`config.mk`:
```
export PLATFORM = asap7
export DESIGN_NAME = multi_cycle_control
export DESIGN_NICKNAME = d
export VERILOG_FILES = /design/src/rtl/riscv_ctrl_pkg.sv /design/src/rtl/multi_cycle_control_alu_decoder.sv /design/src/rtl/multi_cycle_control.sv
export SDC_FILE = /design/constraint.sdc
export NUM_CORES = 1
export LEC_CHECK = 0
export BUFFER_PORTS_ARGS = -buffer_cell BUFx2_ASAP7_75t_R
export CAP_MARGIN = 15
export CORE_MARGIN = 1
export CORE_UTILIZATION = 50
export CORNER = TC
export CTS_BUF_LIST = BUFx4_ASAP7_75t_R BUFx8_ASAP7_75t_R BUFx16f_ASAP7_75t_R
export DETAILED_ROUTE_END_ITERATION = 10
export PLACE_DENSITY = 0.85
export SYNTH_ARGS = -nofsm -noshare
export SYNTH_HDL_FRONTEND = slang
export SYNTH_HIERARCHICAL = 1
export SYNTH_MINIMUM_KEEP_SIZE = 0
export SYNTH_SLANG_ARGS = --single-unit
```
`constraint.sdc`:
```
# times in ps, capacitances in fF
create_clock -name clk -period 438 [get_ports clk]
set_input_delay 43.8 -clock clk [delete_from_list [all_inputs] [get_ports clk]]
set_output_delay 43.8 -clock clk [all_outputs]
set_load 2 [all_outputs]
```
`src/rtl/riscv_ctrl_pkg.sv`:
```
// Shared encodings for the multi-cycle RV32I controller: FSM states, ALU op
// classes, opcodes and every datapath select code.
package riscv_ctrl_pkg;

  typedef enum logic [3:0] {
    S_FETCH    = 4'd0,
    S_DECODE   = 4'd1,
    S_MEMADR   = 4'd2,
    S_MEMREAD  = 4'd3,
    S_MEMWB    = 4'd4,
    S_MEMWRITE = 4'd5,
    S_EXECR    = 4'd6,
    S_EXECI    = 4'd7,
    S_ALUWB    = 4'd8,
    S_JAL      = 4'd9,
    S_BEQ      = 4'd10
  } state_t;

  typedef enum logic [1:0] {
    ALUOP_ADD   = 2'b00,
    ALUOP_SUB   = 2'b01,
    ALUOP_FUNCT = 2'b10
  } aluop_t;

  localparam logic [6:0] OP_LOAD   = 7'b0000011;
  localparam logic [6:0] OP_STORE  = 7'b0100011;
  localparam logic [6:0] OP_RTYPE  = 7'b0110011;
  localparam logic [6:0] OP_ITYPE  = 7'b0010011;
  localparam logic [6:0] OP_JAL    = 7'b1101111;
  localparam logic [6:0] OP_BRANCH = 7'b1100011;

  localparam logic [1:0] RES_ALUOUT    = 2'b00;
  localparam logic [1:0] RES_DATA      = 2'b01;
  localparam logic [1:0] RES_ALURESULT = 2'b10;

  localparam logic [1:0] SRCA_PC    = 2'b00;
  localparam logic [1:0] SRCA_OLDPC = 2'b01;
  localparam logic [1:0] SRCA_A     = 2'b10;

  localparam logic [1:0] SRCB_B    = 2'b00;
  localparam logic [1:0] SRCB_IMM  = 2'b01;
  localparam logic [1:0] SRCB_FOUR = 2'b10;

  localparam logic [1:0] IMM_I = 2'b00;
  localparam logic [1:0] IMM_S = 2'b01;
  localparam logic [1:0] IMM_B = 2'b10;
  localparam logic [1:0] IMM_J = 2'b11;

  localparam logic [2:0] ALU_ADD = 3'b000;
  localparam logic [2:0] ALU_SUB = 3'b001;
  localparam logic [2:0] ALU_AND = 3'b010;
  localparam logic [2:0] ALU_OR  = 3'b011;
  localparam logic [2:0] ALU_SLT = 3'b101;

endpackage

```
`src/rtl/multi_cycle_control_alu_decoder.sv`:
```
// ALU decoder: maps the FSM's aluop class plus funct fields to an ALU code.
// Purely combinational, no flow control.
module alu_decoder
  import riscv_ctrl_pkg::*;
(
  input  logic [1:0] aluop,
  input  logic [2:0] funct3,
  input  logic       op5,
  input  logic       funct7b5,
  output logic [2:0] alu_control
);

  always_comb begin
    alu_control = ALU_ADD;
    case (aluop)
      ALUOP_ADD: alu_control = ALU_ADD;
      ALUOP_SUB: alu_control = ALU_SUB;
      ALUOP_FUNCT: begin
        case (funct3)
          // only R-type (op5 set) with funct7b5 is sub; addi never is
          3'b000:  alu_control = (op5 & funct7b5) ? ALU_SUB : ALU_ADD;
          3'b010:  alu_control = ALU_SLT;
          3'b110:  alu_control = ALU_OR;
          3'b111:  alu_control = ALU_AND;
          default: alu_control = ALU_ADD;
        endcase
      end
      default: alu_control = ALU_ADD;
    endcase
  end

endmodule

```
`src/rtl/multi_cycle_control.sv`:
```
// Moore FSM sequencing the multi-cycle RV32I datapath; 2-5 cycles per instruction.
// No backpressure; while rst is low all enables are held off and muxes show FETCH.
module multi_cycle_control
  import riscv_ctrl_pkg::*;
(
  input  logic       clk,
  input  logic       rst,
  input  logic [6:0] op,
  input  logic [2:0] funct3,
  input  logic       funct7b5,
  input  logic       zero,
  output logic       pc_write,
  output logic       adr_src,
  output logic       mem_write,
  output logic       ir_write,
  output logic       reg_write,
  output logic [1:0] result_src,
  output logic [1:0] alu_src_a,
  output logic [1:0] alu_src_b,
  output logic [1:0] imm_src,
  output logic [2:0] alu_control,
  output logic       illegal_op,
  output logic       instr_done
);

  state_t     state, state_nxt, cur;
  logic [1:0] aluop;
  logic       pc_update, branch;
  logic       mem_write_c, ir_write_c, reg_write_c, illegal_c, done_c;

  always_ff @(posedge clk) begin
    if (!rst) state <= S_FETCH;
    else      state <= state_nxt;
  end

  // In reset the decode sees FETCH so the muxes settle on fetch values.
  always_comb begin
    cur = rst ? state : S_FETCH;
  end

  always_comb begin
    state_nxt   = S_FETCH;
    adr_src     = 1'b0;
    mem_write_c = 1'b0;
    ir_write_c  = 1'b0;
    reg_write_c = 1'b0;
    result_src  = RES_ALUOUT;
    alu_src_a   = SRCA_PC;
    alu_src_b   = SRCB_B;
    aluop       = ALUOP_ADD;
    pc_update   = 1'b0;
    branch      = 1'b0;
    illegal_c   = 1'b0;
    done_c      = 1'b0;
    case (cur)
      S_FETCH: begin
        ir_write_c = 1'b1;
        alu_src_b  = SRCB_FOUR;
        result_src = RES_ALURESULT;
        pc_update  = 1'b1;
        state_nxt  = S_DECODE;
      end
      S_DECODE: begin
        alu_src_a = SRCA_OLDPC;
        alu_src_b = SRCB_IMM;
        case (op)
          OP_LOAD, OP_STORE: state_nxt = S_MEMADR;
          OP_RTYPE:          state_nxt = S_EXECR;
          OP_ITYPE:          state_nxt = S_EXECI;
          OP_JAL:            state_nxt = S_JAL;
          OP_BRANCH:         state_nxt = S_BEQ;
          default: begin
            illegal_c = 1'b1;
            state_nxt = S_FETCH;
          end
        endcase
      end
      S_MEMADR: begin
        alu_src_a = SRCA_A;
        alu_src_b = SRCB_IMM;
        state_nxt = (op == OP_STORE) ? S_MEMWRITE : S_MEMREAD;
      end
      S_MEMREAD: begin
        adr_src   = 1'b1;
        state_nxt = S_MEMWB;
      end
      S_MEMWB: begin
        result_src  = RES_DATA;
        reg_write_c = 1'b1;
        done_c      = 1'b1;
      end
      S_MEMWRITE: begin
        adr_src     = 1'b1;
        mem_write_c = 1'b1;
        done_c      = 1'b1;
      end
      S_EXECR: begin
        alu_src_a = SRCA_A;
        aluop     = ALUOP_FUNCT;
        state_nxt = S_ALUWB;
      end
      S_EXECI: begin
        alu_src_a = SRCA_A;
        alu_src_b = SRCB_IMM;
        aluop     = ALUOP_FUNCT;
        state_nxt = S_ALUWB;
      end
      S_ALUWB: begin
        reg_write_c = 1'b1;
        done_c      = 1'b1;
      end
      S_JAL: begin
        alu_src_a = SRCA_OLDPC;
        alu_src_b = SRCB_FOUR;
        pc_update = 1'b1;
        state_nxt = S_ALUWB;
      end
      S_BEQ: begin
        alu_src_a = SRCA_A;
        aluop     = ALUOP_SUB;
        branch    = 1'b1;
        done_c    = 1'b1;
      end
      default: state_nxt = S_FETCH;
    endcase
  end

  assign pc_write   = rst & (pc_update | (branch & zero));
  assign mem_write  = rst & mem_write_c;
  assign ir_write   = rst & ir_write_c;
  assign reg_write  = rst & reg_write_c;
  assign illegal_op = rst & illegal_c;
  assign instr_done = rst & done_c;

  always_comb begin
    case (op)
      OP_STORE:  imm_src = IMM_S;
      OP_BRANCH: imm_src = IMM_B;
      OP_JAL:    imm_src = IMM_J;
      default:   imm_src = IMM_I;
    endcase
  end

  alu_decoder u_alu_decoder (
    .aluop       (aluop),
    .funct3      (funct3),
    .op5         (op[5]),
    .funct7b5    (funct7b5),
    .alu_control (alu_control)
  );

endmodule

```
======== Word level (Yosys, flattened, before mapping) ========
Cells that the tools add are included.
storage, ports and cells
  output and inout bits ................... 18
  register bits after elaboration ......... 4
  input bits .............................. 14
  word-level logic and storage cells ...... 65
cells by class
  reductions and logical operators ........ 13
  bitwise operators ....................... 9
  eq/ne operators ......................... 21
  multiplexer cells ....................... 21
operators by type and width
  operator                                              count
  one-hot mux 4 bit (5 select lines)                    2
  equality test 4 x 3 -> 1 bit (second input constant)  4
  one-hot mux 2 bit (2 select lines)                    4
  equality test 7 x 6 -> 1 bit (second input constant)  2
  equality test 7 bit (second input constant)           2
  equality test 4 bit (second input constant)           3
  one-hot mux 3 bit (4 select lines)                    1
  OR reduction 2 bit                                    6
  2-to-1 mux 1 bit                                      10
  AND 1 bit                                             8
  equality test 4 x 2 -> 1 bit (second input constant)  2
  OR reduction 4 bit                                    2
  equality test 7 x 2 -> 1 bit (second input constant)  1
  equality test 7 x 5 -> 1 bit (second input constant)  1
  equality test 3 bit (second input constant)           2
  one-hot mux 2 bit (3 select lines)                    1
  one-hot mux 3 bit (2 select lines)                    1
  OR reduction 3 bit                                    2
  OR reduction 6 bit                                    1
  equality test 4 x 1 -> 1 bit (second input constant)  1
  zero test 4 bit                                       1
  2-to-1 mux 4 bit                                      1
  equality test 3 x 2 -> 1 bit (second input constant)  1
  zero test 3 bit                                       1
  4 further kinds                                       4

======== Longest topological paths before layout ========
Gate-level depths: netlist of the first run.
  depth after elaboration ................. 6
  depth in mapped cells ................... 6
  depth with buffers taken out ............ 5

======== By module ========
Netlist of the first run, hierarchy kept.
modules (own cells, without submodules)
  module               area each (um^2)  instances  cells each  sequential area each (um^2)
  multi_cycle_control  7.669             1          69          1.166
  alu_decoder          0.875             1          10          0.000

======== Worst setup path after synthesis of the first run ========
Ideal clock, no wire load.
  kind .................................... reg-to-output
  from .................................... reg state[1]
  to ...................................... out alu_control[0]
  data required time ...................... 394.2 ps
  setup slack ............................. 193.7 ps
  cell stages (with the launch flop) ...... 7
  buffers on the path ..................... 1
  data arrival time ....................... 200.5 ps
  cell sequence ........................... DFFHQNx1 -> BUFx6f -> INVx1 -> AND5x2 -> INVx2 -> AND4x1 -> AO221x2
on the way
  word-level cells in the longest chain between the ends .. 6
ends and longest elaborated chain
  element                                                              line                                   source
  start, declared                                                      multi_cycle_control.sv:26              state_t state, state_nxt, cur;
  start signal, assigned                                               multi_cycle_control.sv:33              else state <= state_nxt;
  2-to-1 mux 4 bit *                                                   multi_cycle_control.sv:38              cur = rst ? state : S_FETCH;
  equality test 4 x 3 -> 1 bit                                         multi_cycle_control.sv:55              case (cur)
  OR reduction 2 bit (no source line)                                  n/a
  one-hot mux 2 bit (2 select lines) *                                 multi_cycle_control.sv:55
  net aluop[0]                                                         multi_cycle_control.sv:27              logic [1:0] aluop;
  equality test 2 bit or equality test 2 x 1 -> 1 bit (tied branches)  multi_cycle_control_alu_decoder.sv:15  case (aluop)
  one-hot mux 3 bit (2 select lines) *                                 multi_cycle_control_alu_decoder.sv:15
  end, declared                                                        multi_cycle_control.sv:21              output logic [2:0] alu_control,
The timed path passes the listed nets; every way through them passes the cells marked *.

======== Worst setup path in the final report of the first run ========
Ends and elaborated chain as after synthesis.

==> results.yml, run 1 <==
layout:
  antenna_cells: 0
  top_register: "state"
  final_common_cell: "BUFx2"
  fin_nets: 123
  area_delta_synth_final_pct: 30.9
  finalInstanceArea_um2: 11.2
  largest_register_ffs: 4
  top_regs: "state x4"
  drive_gt1_frac: 0.561
  fillers: 116
  final_cell_mix: "31 x BUFx2, 11 x INVx1, 10 x AND3x1"
  final_cells: 137
min_path:
  hold_class: "in -> reg"
job:
  cap_violations: 0
clock_network:
  clock_path_buffers: 2
  clkTransAtPathRegs_ps: 10
  ctsResizeCount: 0
  clock_sinks: 4
  root_buffer: "BUFx4"
  cts-hold-fix-buffers: 0
  clk_latency_ps: 43
  cts_buffers: 3
  postCtsSetupBuffers: 0
  htreeDepth: 1
  cts_tree: "built"
die:
  core_um2: 16.6
  die_area_um2: 37.6
  die_h_um: 6.13
  core.rowCount: 15
  io_pins: 32
  start_util: 0.514
  die_w_um: 6.13
routing:
  drt_wl_total_um: 187
  drt-initial-drc-count: 11
  drt_pass1_iterations: 3
  ant_nets: 0
  via_per_inst: 5.91
  drcViolationCount: 0
  vias: 809
  wl_per_cell_um: 1.36
yosys:
  syn_inst: 79
  synth_nets: 93
  synth-seq-area-share: 0.137
  ys_warn_count: 33
  async_flop_share: 0
  syn_avg_cell_area_um2: 0.108
  synth-seq-cells: 4
  netlist_area_um2: 8.54
  ys_types: 27
  synthFlopType: "DFFHQNx1"
global_routing:
  track_usage: 0.0627
  grt_pass1_vias: 811
  grt_pass1_wl_um: 304
  gr-total-overflow: 0
  grt_start_max_net_pins: 15
timing:
  slew_viol_final: 0
  relSlewSlack: 0.709
  period_share: 0.769
  tightestPinTransition_ps: 93.1
  fin_crit_ps: 337
  setup_viol: 0
  fmax_mhz: 2970
  hold_viol: 0
  rsz0062_at_grt: "no"
  finClkSkew_ps: 0.703
  fin_tns_setup_ps: 0
run_status:
  outcome: "finished clean"
critical_path:
  critPathBufInv: 3
  cp_slowest_stage_delay_ps: 77
  crit_fanout: 10
  critPathArrivalTime_ps: 293
  required_ps: 394
  worst_setup_path_end_kind: "output port"
  crit_chain: "INVx1 -> AND5x2 -> INVx2 -> AND4x1 -> AO221x2 -> BUFx2"
  cpLargestDelayFamily: "flip-flops"
  criticalPathCategory: "reg -> out"
  worst_setup_path_start_kind: "flip-flop"
  crit_slowest_cell: "DFFHQNx1"
power:
  p_leak_nw: 11.0
  power_mw: 0.0394
  p_per_area_nw_per_um2: 3530
  vdd_drop_max_mv: 1.21
placed_design:
  gp_congestion: 0.531
  dpl_cell_area_um2: 10.9
  dpl.hpwl_um: 154
  place_inst: 134
  port_buffers: 31
[power by group]
part	internal (mW)	switching, mW
logic	0.00586	0.00546
registers	0.0112	0.000881
clock network	0.0121	0.00389
total	0.0292	0.0102
[kinds of logic (layout without fill, tap and decap cells)]
group                     after synthesis  count (layout)  share of synthesized area
DFF                                     4               4                      0.137
buffers and inverters                  21              49                      0.177
xor gates and xnor gates                3               3                     0.0580
AOI/OAI and AO/OA                      16              16                      0.205
and+or+nand+nor                        35              35                      0.423
[final timing paths]
kind,from,to,slack [ps],cells past startpoint
worst min-delay path,rst,state[0]$_SDFF_PN0_,47,2
worst max register to register,state[0]$_SDFF_PN0_,state[2]$_SDFF_PN0_,203,4
worst min register to register,state[3]$_SDFF_PN0_,state[3]$_SDFF_PN0_,96,1
worst max-delay path,state[1]$_SDFF_PN0_,alu_control[0],101,6
[area by class of cell]
class | count | area (µm²) | share of cell area
Clock buffer | 3 | 0.306 | 0.0274
Timing Repair Buffer | 31 | 2.26 | 0.202
Multi-Input combinational cell | 54 | 5.86 | 0.524
Inverter | 15 | 0.714 | 0.0639
Tap cell | 30 | 0.875 | 0.0782
Sequential cell | 4 | 1.17 | 0.104
[through the flow]
stage	util	worst slack [ps]	hold slack (ps)
finish	0.673	101	46.6
detailed placement	0.654	150	92.6
CTS	0.673	102	46.2
floorplan	-	194	69.8
global placement	0.654	156	92.2
global route	0.673	96.6	47.1
[synth_stat cells (2+ instances only)]
library cell  number  area, µm²
AO32x1             4      0.467
BUFx6f             5      0.729
INVx1             11      0.481
AND3x1            10      0.875
OR3x1              2      0.175
AO21x1             5      0.437
DFFHQNx1           4       1.17
OAI21x1            2      0.233
AND2x2             8      0.700
AND4x1             5      0.510
AND4x2             4      0.467
INVx2              4      0.233
[layer usage]
layer,wire [µm],track usage,part of all wire
M4,21,0.0236,0.11
M2,61,0.119,0.33
M5,11,0.0303,0.059
M3,92,0.133,0.49
M6,0,0,0
M7,0,0,0
[worst register-to-register path: stages (launching register included)]
cell and delay, ps:
DFFHQNx1 85, INVx1 41, AND4x1 46, AO32x1 30, AO21x2 21
Note: power is estimated with default switching activity, not from simulation.
==> run 2, diff against run 1 <==
- CORE_UTILIZATION: 50 -> 42
- PLACE_DENSITY: 0.85 -> 0.76
- clock period: 438 -> 295 ps (I/O delays scaled with it)
==> run 2 against run 1 <==
Effect of this change: highest routed layer unchanged; combinational power up 61%; cell count up 4.4%; flip-flop and latch count unchanged; clock skew up 0.066 ps; critical path depth unchanged; setup slack worse by 90 ps; first-iteration DRC count up 73%; hold slack worse by 15 ps; via count up 0.99%; sequential share of layout area down 0.19 points; final area up 4.4%; power up 50%.
==> results.yml, run 2 (same netlist as run 1, synthesis figures left out) <==
run_status:
  outcome: "finished clean"
critical_path:
  worst_setup_path_start_kind: "flip-flop"
  r2r_slack_ps: 77
  critPathArrivalTime_ps: 255
  r2r-end: "state[2]$_SDFF_PN0_"
  worst_setup_path_end_kind: "output port"
  r2r_start: "state[3]$_SDFF_PN0_"
  crit_fanout: 4
  reg2reg_depth: 5
  required_ps: 266
  criticalPathCategory: "reg -> out"
routing:
  drt-initial-drc-count: 19
  vias: 817
  ant_nets: 0
  wl_per_cell_um: 1.27
  drt_wl_total_um: 181
  via_per_inst: 5.71
  drcViolationCount: 0
  drt_pass1_iterations: 2
global_routing:
  gr-total-overflow: 0
  grt_start_max_net_pins: 15
  grt_pass1_wl_um: 307
  grt_pass1_vias: 798
  track_usage: 0.0552
die:
  core.rowCount: 16
  core_um2: 19.4
  die_area_um2: 42.4
  die_w_um: 6.51
  start_util: 0.441
  die_h_um: 6.51
  io_pins: 32
placed_design:
  dpl.hpwl_um: 156
  pre_cts_slack_ps: 35.5
  gp_congestion: 0.522
  port_buffers: 31
job:
  cap_violations: 0
layout:
  fin_nets: 127
  largest_register_ffs: 4
  fillers: 124
  top_register: "state"
  area_delta_synth_final_pct: 36.7
  top_regs: "state x4"
  final_cell_mix: "31 x BUFx2, 11 x INVx1, 10 x AND3x1"
  antenna_cells: 0
  drive_gt1_frac: 0.595
  final_common_cell: "BUFx2"
clock_network:
  clk_latency_ps: 44
  clock_path_buffers: 2
  clkTransAtPathRegs_ps: 10
  cts_tree: "built"
  cts-hold-fix-buffers: 0
  clock_sinks: 4
  htreeDepth: 1
  root_buffer: "BUFx4"
  cts_buffers: 3
timing:
  fin_crit_ps: 284
  slew_viol_final: 0
  setup_ws_ps: 10.9
  fmax_mhz: 3520
  finClkSkew_ps: 0.769
  fin_tns_setup_ps: 0
  rsz0062_at_grt: "no"
  setup_viol: 0
  hold_viol: 0
  period_share: 0.963
  tightestPinTransition_ps: 45.8
  relSlewSlack: 0.857
min_path:
  worstHoldEndpoint: "state[0]$_SDFF_PN0_"
  hold_class: "in -> reg"
  whs_path_depth: 2
  min_from: "rst"
power:
  vdd_drop_max_mv: 2.32
  p_per_area_nw_per_um2: 5060
  p_leak_nw: 12.0
  power_mw: 0.0591
## run 2: changes by cell type in the layout (fill, tap and decap cells not counted)
cell,before,now
DFFHQNx1,4,2
DFFHQNx2,0,2
BUFx3,0,3
BUFx6f,0,1
## run 2: through the flow
| stage | hold WS (ps) | utilization | cells | area, µm² |
|---|---|---|---|---|
| floorplan | 55.5 | - | 79 | 8.54 |
| global placement | 77.7 | 0.574 | 138 | 11.1 |
| detailed placement | 77.2 | 0.574 | 138 | 11.1 |
| CTS | 30.8 | 0.596 | 142 | 11.5 |
| global route | 33.9 | 0.603 | 143 | 11.7 |
| finish | 31.7 | 0.603 | 143 | 11.7 |
## run 2: where the power goes
group | total [mW] | internal (mW) | switching [mW]
Combinational | 0.0182 | 0.00915 | 0.00903
Sequential | 0.0171 | 0.0167 | 0.000453
Clock | 0.0237 | 0.0180 | 0.00574
Total | 0.0591 | 0.0438 | 0.0152
## run 2: cell type report
cell class	instances	area (µm²)	share of cell area
Inverter	15	0.714	0.0612
Sequential cell	4	1.20	0.102
Timing Repair Buffer	35	2.67	0.228
Multi-Input combinational cell	54	5.86	0.502
Tap cell	32	0.933	0.0799
Clock buffer	3	0.306	0.0262
## run 2: what timing repair did
| action | in CTS | in global routing |
|---|---|---|
| setup buffers | 1 | 1 |
| gates resized for setup | 2 | 0 |
| endpoints found under the hold margin | 0 | 0 |
| pin swaps | 0 | 0 |
| setup endpoints to repair | 1 | 1 |
| cloned | 0 | 0 |
## run 2: per-layer routing
layer	track usage	routed length (µm)	vias up
M1	-	-	345
M7	0	0	-
M6	0	0	0
M5	0.0307	13	0
M3	0.108	85	49
M4	0.0210	15	13
M2	0.111	67	410
## run 2: worst max-delay path by stage
stage	startpoint	end	slack (ps)	depth (start not counted)
global placement	state[3]$_SDFF_PN0_	alu_control[0]	39	6
finish	state[1]$_SDFF_PN0_	alu_control[0]	11	6
detailed placement	state[3]$_SDFF_PN0_	alu_control[0]	35	6
global route	state[1]$_SDFF_PN0_	alu_control[0]	4	6
floorplan	state[1]$_SDFF_PN0_	alu_control[0]	65	6
CTS	state[2]$_SDFF_PN0_	alu_control[0]	1	6
## run 2: worst max-delay path: stages, from the launching register on
cell	delay [ps]
DFFHQNx1	52
INVx1	22
AND5x2	49
INVx2	13
AND4x1	18
AO221x2	34
BUFx2	22
